### config.mk
export PLATFORM = asap7
export DESIGN_NAME = spi_exec_debug_master
export DESIGN_NICKNAME = d
export VERILOG_FILES = /design/src/rtl/spi_exec_debug_master.sv
export SDC_FILE = /design/constraint.sdc
export NUM_CORES = 1
export LEC_CHECK = 0
export ABC_CLOCK_PERIOD_IN_PS = 485
export BUFFER_PORTS_ARGS = -buffer_cell BUFx2_ASAP7_75t_R
export CAP_MARGIN = 10
export CORE_MARGIN = 1
export CORE_UTILIZATION = 40
export CORNER = BC
export DETAILED_ROUTE_END_ITERATION = 6
export GPL_TIMING_DRIVEN = 1
export REMOVE_ABC_BUFFERS = 1
export SLEW_MARGIN = 40
export SYNTH_ARGS = -nofsm -noshare
export SYNTH_HDL_FRONTEND = slang
export SYNTH_SLANG_ARGS = --single-unit
### constraint.sdc
# times in ps, capacitances in fF
create_clock -name i_clock -period 485 [get_ports i_clock]
set_input_delay 72.75 -clock i_clock [delete_from_list [all_inputs] [get_ports i_clock]]
set_output_delay 72.75 -clock i_clock [all_outputs]
set_load 5 [all_outputs]
### src/rtl/spi_exec_debug_master.sv
// spi_exec_debug_master: two-frame SPI mode-0 read-back of a selected exec-stage field (start/sel in, valid/data out, sclk/mosi/ss_n/miso pins)
module spi_exec_debug_master #(
  parameter int NB_BITS = 32,
  parameter int CLK_DIV = 2
) (
  input  logic               i_clock,
  input  logic               i_reset,
  input  logic               i_start,
  input  logic [1:0]         i_sel,
  output logic               o_busy,
  output logic               o_valid,
  output logic [NB_BITS-1:0] o_data,
  output logic               o_sclk,
  output logic               o_mosi,
  output logic               o_ss_n,
  input  logic               i_miso
);
  localparam int BW = $clog2(NB_BITS) + 1;
  localparam int DW = $clog2(CLK_DIV) + 1;
  localparam logic [DW-1:0] DIV_LAST = DW'(CLK_DIV - 1);
  localparam logic [BW-1:0] BIT_LAST = BW'(NB_BITS - 1);
  typedef enum logic [2:0] {IDLE, FRAME_A, GAP, FRAME_B, DONE} state_t;
  state_t state, state_n;
  logic [DW-1:0] div_cnt;
  logic [BW-1:0] bit_cnt;
  logic [1:0] sel_q, sel_in;
  logic [NB_BITS-1:0] tx, rx, req;
  logic sclk, in_frame, tick, rise, fall, frame_end, gap_end, accept;
  assign in_frame  = state == FRAME_A || state == FRAME_B;
  assign tick      = in_frame && div_cnt == DIV_LAST;
  assign rise      = tick && !sclk;
  assign fall      = tick && sclk;
  assign frame_end = fall && bit_cnt == BIT_LAST;
  assign gap_end   = state == GAP && div_cnt == DIV_LAST;
  assign accept    = state == IDLE && i_start;
  assign sel_in    = state == IDLE ? i_sel : sel_q;
  always_comb begin
    req = '0;
    req[17:16] = sel_in;
  end
  always_comb begin
    state_n = state;
    case (state)
      IDLE:    state_n = i_start ? FRAME_A : IDLE;
      FRAME_A: state_n = frame_end ? GAP : FRAME_A;
      GAP:     state_n = gap_end ? FRAME_B : GAP;
      FRAME_B: state_n = frame_end ? DONE : FRAME_B;
      default: state_n = IDLE;
    endcase
  end
  always_ff @(posedge i_clock) state <= i_reset ? IDLE : state_n;
  always_ff @(posedge i_clock) begin
    if (i_reset) begin
      sel_q   <= '0;
      div_cnt <= '0;
      bit_cnt <= '0;
      sclk    <= 1'b0;
      tx      <= '0;
      rx      <= '0;
      o_data  <= '0;
    end else begin
      sel_q   <= accept ? i_sel : sel_q;
      div_cnt <= (tick || gap_end || !(in_frame || state == GAP)) ? '0 : div_cnt + 1'b1;
      bit_cnt <= frame_end ? '0 : fall ? bit_cnt + 1'b1 : bit_cnt;
      sclk    <= tick ? ~sclk : sclk;
      tx      <= (accept || gap_end) ? req : fall ? {tx[NB_BITS-2:0], 1'b0} : tx;
      rx      <= rise ? {rx[NB_BITS-2:0], i_miso} : rx;
      o_data  <= (state == FRAME_B && frame_end) ? rx : o_data;
    end
  end
  assign o_busy  = in_frame || state == GAP;
  assign o_valid = state == DONE;
  assign o_sclk  = sclk;
  assign o_ss_n  = !in_frame;
  assign o_mosi  = in_frame && tx[NB_BITS-1];
endmodule

==> flow_metrics.tcl, run 1 <==
set metrics [dict create \
    first_global_vias 3610 \
    hp-class "reg2reg" \
    place_hpwl_um 588 \
    ys_ff_latch 94 \
    power_leakage_uw 0.0424 \
    cts_htree_levels 3 \
    p_int_uw 391 \
    synthAdderAreaFrac_pct 0 \
    clock_latency_ps 49 \
    grt_max_degree 67 \
    grt_pass1_wl_um 1600 \
    yosys-top-cells-area "DFFHQNx1 45%, OA211x2 9.4%, NAND2x1 7.8%, OAI21x1 6.9%, OR5x1 6.3%" \
    start_util_pct 40.7 \
    status "complete, no violations" \
    synth_comb_area_leader "simple AND/OR/NAND/NOR gates" \
    syn-instance-count 458 \
    synth_xor_area_share_pct 0.263 \
    cp_cell_sequence "OR3x1 -> OR4x1 -> NOR3x2 -> OAI21x1" \
    setup_violations 0 \
    antenna_left 0 \
    crit_type "reg2reg" \
    post-route-cell-area_um2 65.4 \
    grt_overflow 0 \
    avgRoutedWirePerCell_um 1.68 \
    die_h_um 14.3 \
    ios 43 \
    worstPathArrival_ps 383 \
    skew_ps 3.69 \
    wl_m3_um 441 \
    fin_util_pct 43.8 \
    drv_cap 0 \
    slew-limit-headroom_pct 38.7 \
    cts_resized 0 \
    cp_max_fo 36 \
    ys.warnings.count 1 \
    drc_errors 0 \
    cp-end-kind "flop" \
    finalWeightedCongestion 0.508 \
    cts.sinks 94 \
    postCtsSetupBuffers 0 \
    io_buffers 42 \
    routedLengthm2_um 423 \
    cts_made_buffers 9 \
    cts.path.max_buffers 2 \
    wl_m4_um 58 \
    slowest_stage "NOR3x2" \
    regToRegSetupSlack_ps 138 \
    hold_buffers 0 \
    seqPwrFrac_pct 59.3 \
    yosys.area.top_type "DFFHQNx1" \
    synth_compound_area_share_pct 18.3 \
    slowest_delay_ps 111 \
    ys_seq_area_share_pct 45.0 \
    clkSlewWorstSetupHoldPaths_ps 21 \
    vias 3887 \
    max_freq_ghz 2.88 \
    fin_crit_ps 347 \
    avgSynthCellArea_um2 0.133 \
    period_share_pct 71.6 \
    worstMarginPinSlew_ps 196 \
    drtPass1Iterations 4 \
    cts-root-buf "BUFx4" \
    die_x_um 14.3 \
    track_usage_pct 5.79 \
    totalWireLength_um 955 \
    layout-drive-gt1-share_pct 33.7 \
    nNetsFinal 479 \
    syn2layout_area_growth_pct 7.42 \
    viasPerCell 6.84 \
    switching_share_pct 23.1 \
    instances_no_fill 568 \
    drtIter0Drc 112 \
    final_hold_viol_count 0 \
    combPwrFrac_pct 5.4 \
    yosys.cell_types.count 29 \
    peakVddDrop_mv 1.82 \
    dpl_cell_area_um2 63.6 \
    fp.dieArea_um2 206 \
    coreArea_um2 150 \
    power_uw 508 \
    crit_path_start_kind "flop" \
    power.density_mw_per_mm2 7770 \
    worstPathRequired_ps 520 \
    clkPwrFrac_pct 35.3 \
    drv_slew 0 \
    cts_tree "done" \
    rows 45 \
    synthSimpleGateAreaFrac_pct 25.7 \
    place_inst 552 \
    synth_area_um2 60.9 \
    antenna_cells 0 \
    switchingPower_uw 117 \
    finalSetupTns_ps 0 \
    synth.top_cell.area_share_pct 45.0 \
    rsz0062_at_grt "no" \
]
## stage by stage
stage | worst slack [ps] | hold WS [ps]
2_1_floorplan | 199 | 41.5
3_3_place_gp | 164 | 43.7
3_5_place_dp | 158 | 43.5
4_1_cts | 155 | 41.7
5_1_grt | 135 | 40.5
6_report | 138 | 42.4
## critical path, delay by kind of cell, from the launching register on
kind | cells | cell delay, ps
DFF | 1 | 59
AOI/OAI and AO/OA | 1 | 28
and+or+nand+nor | 3 | 211
## kinds of logic after synthesis
| kind of cell | after synthesis |
|---|---|
| simple gates | 161 |
| buf+inv | 108 |
| compound gates | 94 |
| flops | 94 |
| xor+xnor | 1 |
## path summary, 6_finish.rpt
check | start | endpoint | cells after the start
max reg2reg | bit_cnt[0] | o_data[24] | 4
min reg2reg | rx[30] | o_data[30] | 2
min | rx[30] | o_data[30] | 2
max | bit_cnt[0] | o_data[24] | 4
## final cells by class
type	count	area [um2]
sequential	94	27.4
clock buffer	15	1.69
inverter	66	2.90
tap	90	2.62
timing repair buffer	46	3.59
clock inverter	1	0.102
fill	767	84.1
multi-input combinational	256	27.1
## synth_stat cells
library cell  number
DFFHQNx1          94
INVx1             66
NAND2x1           54
OA211x2           49
OAI21x1           36
OR2x2             34
OR5x1             33
BUFx2             28
AND3x1            11
AND2x2             7
BUFx3              6
BUFx6f             6
OR3x1              5
OR4x1              5
AND4x1             4
AND5x1             2
AO21x1             2
AO31x2             2
BUFx4f             2
NOR2x1             2
OA21x2             2
AO32x1             1
AOI211x1           1
AOI21x1            1
NAND3x1            1
NOR3x1             1
NOR3x2             1
OR5x2              1
XNOR2x2            1
## registers in the layout, indices dropped and copies added (netlist names)
name,cells
div_cnt,2
rx,32
sel_q,2
state,3
o_sclk,1
bit_cnt,6
tx,16
o_data,32
## power by group through the flow
stage	clock, uW	combinational, uW	sequential, uW
2_1_floorplan	0	20.4	313
4_1_cts	183	27.8	301
3_5_place_dp	0	27.7	313
6_report	180	27.6	301
5_1_grt	191	29.3	301
3_3_place_gp	0	27.5	313
## metal layers
layer | GRT usage, % | part of all wire (%) | vias up
M7 | 0 | 0 | -
M5 | 2.44 | 3.4 | 0
M1 | - | - | 1591
M2 | 13.5 | 44 | 2096
M6 | 0 | 0 | 0
M4 | 1.47 | 6.1 | 37
M3 | 10.9 | 46 | 163
## cell usage in the layout (no fill, tap or decap)
cell type,count
BUFx4f,4
BUFx12,1
DFFHQNx1,94
BUFx3,1
AND2x2,7
OAI21x1,36
XNOR2x2,1
AND3x1,11
AO31x2,2
OA21x2,2
OR4x1,5
INVx2,1
AND5x1,1
BUFx2,43
NOR2x1,2
AND5x2,1
NAND3x1,1
BUFx6f,3
AO32x1,1
AOI21x1,1
OR3x1,5
AO21x1,2
BUFx4,9
OA211x2,49
AOI211x1,1
AND4x1,4
OR5x2,1
INVx1,65
NAND2x1,54
OR5x1,33
NOR3x2,1
INVx5,1
NOR3x1,1
OR2x2,34
No activity file was read; power rests on OpenSTA's default activity.
==> inputs of run 2 (changes only) <==
--- a/config.mk
+++ b/config.mk
@@ -5,7 +5,7 @@
 export SDC_FILE = /design/constraint.sdc
 export NUM_CORES = 1
 export LEC_CHECK = 0
-export ABC_CLOCK_PERIOD_IN_PS = 485
+export ABC_CLOCK_PERIOD_IN_PS = 280
 export BUFFER_PORTS_ARGS = -buffer_cell BUFx2_ASAP7_75t_R
 export CAP_MARGIN = 10
 export CORE_MARGIN = 1
==> constraint.sdc (replaced) <==
# times in ps, capacitances in fF
create_clock -name i_clock -period 280 [get_ports i_clock]
set_input_delay 42 -clock i_clock [delete_from_list [all_inputs] [get_ports i_clock]]
set_output_delay 42 -clock i_clock [all_outputs]
set_load 5 [all_outputs]
==> run 2 against run 1 <==
Compared with the run above:
- sequential share of layout area decreased by 0.36 points
- clock skew about the same
- sequential cell count unchanged
- die area unchanged
- sequential power increased by 73%
- first-iteration DRC count increased by 12%
- setup slack got worse by 100 ps
- critical endpoint is now o_data[6]
==> flow_metrics.tcl, run 2 (same netlist as run 1, synthesis figures left out) <==
set metrics [dict create \
    status "complete, no violations" \
    hp-class "in2reg" \
    cts_made_buffers 9 \
    place_inst 559 \
    hold_buffers 0 \
    drv_slew 0 \
    setup_violations 0 \
    grt_pass1_wl_um 1670 \
    vias 3839 \
    r2r_end "o_data[6]" \
    fp.dieArea_um2 206 \
    antenna_cells 0 \
    die_h_um 14.3 \
    peakVddDrop_mv 4.08 \
    cts_resized 0 \
    worstMarginPinSlew_ps 115 \
    routedLengthm2_um 428 \
    place_hpwl_um 615 \
    instances_no_fill 575 \
    drtIter0Drc 125 \
    wl_m4_um 57 \
    final.fill_count 779 \
    first_global_vias 3644 \
    track_usage_pct 6.09 \
    avgRoutedWirePerCell_um 1.72 \
    period_share_pct 86.8 \
    skew_ps 3.70 \
    power_leakage_uw 0.0434 \
    drc_errors 0 \
    regToRegSetupSlack_ps 37 \
    final_cell_mix "94 x DFFHQNx1, 66 x INVx1, 54 x NAND2x1" \
    finalWeightedCongestion 0.509 \
    reg2reg_depth 5 \
    viasPerCell 6.68 \
    crit_path_start_kind "flop" \
    cts.path.max_buffers 2 \
    die_x_um 14.3 \
    min_path_cells 2 \
    totalWireLength_um 990 \
    fin_crit_ps 243 \
    grt_overflow 0 \
    worstPathArrival_ps 280 \
    cp_max_fo 32 \
    coreArea_um2 150 \
    ios 43 \
    clkSlewWorstSetupHoldPaths_ps 21 \
    drv_cap 0 \
    cts_htree_levels 3 \
    clock_latency_ps 49 \
    cts-root-buf "BUFx4" \
    max_freq_ghz 4.11 \
    syn2layout_area_growth_pct 8.35 \
    crit_type "reg2reg" \
    reg_top3 "o_data x32, rx x32, tx x16" \
    cts.sinks 94 \
    hold_end "rx[0]" \
    rsz0062_at_grt "no" \
    cp-end-kind "flop" \
    wl_m3_um 474 \
    layout-drive-gt1-share_pct 34.2 \
    antenna_left 0 \
    rows 45 \
    holdWs_ps 11.5 \
    start_util_pct 40.7 \
    worstPathRequired_ps 317 \
    nNetsFinal 486 \
    min_from "i_miso" \
    final_hold_viol_count 0 \
    drtPass1Iterations 4 \
    grt_max_degree 44 \
    power.density_mw_per_mm2 13600 \
    cts_tree "done" \
    r2r-start "state[0]" \
    final_common_cell "DFFHQNx1" \
    io_buffers 42 \
    slew-limit-headroom_pct 64.1 \
    postCtsSetupBuffers 0 \
]
-- run 2: cell types whose count changed in the layout (fill, tap and decap cells not counted), sizes merged --
cell  before  now
BUF       61   66
INV       67   69
-- run 2: power by group --
part	leakage [uW]	internal (uW)	switching, uW
clock	0.00157	154	177
sequential	0.0155	514	7.66
combinational	0.0263	20.1	27.0
total	0.0434	688	211
-- run 2: worst max-delay path by stage --
stage,from,to,slack (ps),cells past startpoint
3_5_place_dp,bit_cnt[0],o_data[31],50,5
6_report,state[0],o_data[6],37,5
4_1_cts,bit_cnt[0],o_data[31],45,5
2_1_floorplan,state[2],o_data[0],-6,4
3_3_place_gp,bit_cnt[0],o_data[24],53,5
5_1_grt,bit_cnt[0],o_data[31],34,5
-- run 2: cell type report --
cell class | instances | area, um2 | area share, %
flip-flops and latches | 94 | 27.4 | 41.5
multi-input cells | 256 | 27.0 | 40.8
repair buffers | 53 | 4.20 | 6.36
well taps | 90 | 2.62 | 3.98
clock buffers | 13 | 1.66 | 2.52
inverters | 66 | 2.89 | 4.37
clock inverters | 3 | 0.277 | 0.420
-- run 2: stage by stage --
step | power (uW) | cell area (um2) | setup TNS [ps] | setup slack, ps | util, %
CTS | 905 | 66.0 | 0 | 44.7 | 44.1
global route | 920 | 66.0 | 0 | 34.3 | 44.1
floorplan | 577 | 57.3 | -178 | -5.58 | -
finish | 899 | 66.0 | 0 | 37.0 | 44.1
global placement | 589 | 64.1 | 0 | 52.7 | 42.8
detailed placement | 590 | 64.1 | 0 | 49.9 | 42.8
-- run 2: routing by layer --
layer | up-vias | global-route usage (%) | share of wire [%]
M1 | 1606 | - | -
M6 | 0 | 0 | 0
M3 | 135 | 11.9 | 48
M2 | 2064 | 13.7 | 43
M5 | 0 | 2.30 | 2.9
M4 | 34 | 1.83 | 5.8
M7 | - | 0 | 0
-- run 2: critical path, stage by stage (launching register included) --
cell	delay (ps)
DFFHQNx1	65
OR5x2	42
BUFx6f	28
NOR3x2	12
BUFx6f	23
OAI21x1	23
==> inputs of run 3 (changes only) <==
--- a/config.mk
+++ b/config.mk
@@ -9,10 +9,11 @@
 export BUFFER_PORTS_ARGS = -buffer_cell BUFx2_ASAP7_75t_R
 export CAP_MARGIN = 10
 export CORE_MARGIN = 1
-export CORE_UTILIZATION = 40
+export CORE_UTILIZATION = 50
 export CORNER = BC
 export DETAILED_ROUTE_END_ITERATION = 6
 export GPL_TIMING_DRIVEN = 1
+export PLACE_DENSITY = 0.73
 export REMOVE_ABC_BUFFERS = 1
 export SLEW_MARGIN = 40
 export SYNTH_ARGS = -nofsm -noshare
==> run 3 against run 2 <==
Compared with the run above:
- first-iteration DRC count decreased by 10%
- power decreased by 0.70%
- clock power decreased by 2%
- cell count decreased by 1.4%
- clock-buffer cell count unchanged
- non-clock buffer count increased by 3
- via count increased by 1.8%
- sequential power about the same
- hold slack improved by 0.057 ps
- setup slack improved by 11 ps
- highest routed layer unchanged
==> flow_metrics.tcl, run 3 (same netlist as run 1, synthesis figures left out) <==
set metrics [dict create \
    fin_util_pct 55.6 \
    final.fill_count 609 \
    fin_crit_ps 232 \
    ios 43 \
    drc_errors 0 \
    power_leakage_uw 0.0435 \
    hp-class "in2reg" \
    status "complete, no violations" \
    worstMarginPinSlew_ps 129 \
    rsz0062_at_grt "no" \
    post-route-cell-area_um2 65.8 \
    final_hold_viol_count 0 \
    fp.dieArea_um2 170 \
    routedLengthm2_um 394 \
    drtIter0Drc 112 \
    antenna_cells 0 \
    vias 3908 \
    drv_cap 0 \
    grt_overflow 0 \
    worstPathArrival_ps 268 \
    slew-limit-headroom_pct 59.8 \
    finalWeightedCongestion 0.531 \
    nNetsFinal 489 \
    cp_max_fo 30 \
    final_cell_mix "94 x DFFHQNx1, 66 x INVx1, 54 x NAND2x1" \
    final_common_cell "DFFHQNx1" \
    viasPerCell 6.89 \
    cts_tree "done" \
    cts.path.max_buffers 2 \
    hold_buffers 0 \
    start_util_pct 51.5 \
    cts_resized 0 \
    dpl_cell_area_um2 64.0 \
    place_hpwl_um 629 \
    layout-drive-gt1-share_pct 34.5 \
    wl_m3_um 475 \
    clock_latency_ps 48 \
    drv_slew 0 \
    track_usage_pct 7.05 \
    setup_violations 0 \
    peakVddDrop_mv 5.31 \
    reg_top3 "o_data x32, rx x32, tx x16" \
    crit_type "reg2reg" \
    postCtsSetupBuffers 0 \
    die_x_um 13.0 \
    cts-root-buf "BUFx4" \
    cp_cell_sequence "OR5x2 -> BUFx6f -> OR5x1 -> OAI21x1" \
    grt_max_degree 66 \
    power.density_mw_per_mm2 13600 \
    totalWireLength_um 962 \
    period_share_pct 82.8 \
    syn2layout_area_growth_pct 8.04 \
    regToRegSetupSlack_ps 48 \
    skew_ps 3.42 \
    worstPathRequired_ps 316 \
    io_buffers 42 \
    wl_m4_um 61 \
    clkSlewWorstSetupHoldPaths_ps 21 \
    path_delay_family "simple AND/OR/NAND/NOR gates" \
    cts_htree_levels 3 \
    cp-end-kind "flop" \
    slowest_stage "OR5x2" \
    die_h_um 13.0 \
    grt_pass1_wl_um 1590 \
    avgRoutedWirePerCell_um 1.70 \
    coreArea_um2 118 \
    cts_made_buffers 9 \
    first_global_vias 3725 \
    max_freq_ghz 4.32 \
    path_buf_inv 1 \
    slowest_delay_ps 67 \
    antenna_left 0 \
    drtPass1Iterations 4 \
    rows 40 \
    cts.sinks 94 \
    crit_path_start_kind "flop" \
]
[run 3: cell count changes in the layout (fill, tap and decap cells not counted), sizes merged]
| cell | previous run | this run |
|---|---|---|
| INV | 69 | 68 |
| BUF | 66 | 69 |
[run 3: final timing paths]
check | startpoint | end | cells past startpoint
worst max-delay path | state[0] | o_data[24] | 4
worst min-delay path | i_miso | rx[0] | 2
worst max register to register | state[0] | o_data[24] | 4
worst min register to register | rx[21] | o_data[21] | 2
[run 3: layer usage]
metal | global-route usage [%] | share of wire [%] | vias up
M1 | - | - | 1610
M2 | 16.2 | 41 | 2089
M3 | 14.0 | 49 | 174
M4 | 1.33 | 6.3 | 35
M5 | 2.98 | 3.1 | 0
M6 | 0 | 0 | 0
M7 | 0 | 0 | -
[run 3: final cells by class]
type                    instances  area (um2)  share of cell area [%]
flip-flops and latches         94        27.4                    41.6
multi-input cells             256        27.0                    41.0
repair buffers                 56        4.40                    6.69
inverters                      66        2.89                    4.39
well taps                      80        2.33                    3.54
clock buffers                  13        1.69                    2.57
clock inverters                 2       0.146                   0.221
[run 3: power by group]
group	leakage, uW	switching [uW]	internal [uW]
logic	0.0266	26.8	20.4
clock network	0.00151	166	157
registers	0.0155	7.68	514
[run 3: through the flow]
step / setup TNS [ps] / setup slack, ps / hold slack, ps / total power, uW / cells
after floorplan: -178 / -5.58 / 41.5 / 577 / 416
after global placement: 0 / 58.6 / 44.8 / 589 / 552
after detailed placement: 0 / 55.7 / 44.4 / 590 / 552
after CTS: 0 / 49.5 / 11.3 / 897 / 567
after global routing: 0 / 41.0 / 9.67 / 913 / 567
final: 0 / 48.3 / 11.6 / 893 / 567
[run 3: worst register-to-register path: stages, from the launching register on]
cell and delay, ps:
DFFHQNx1 62, OR5x2 68, BUFx6f 38, OR5x1 45
OAI21x1 7
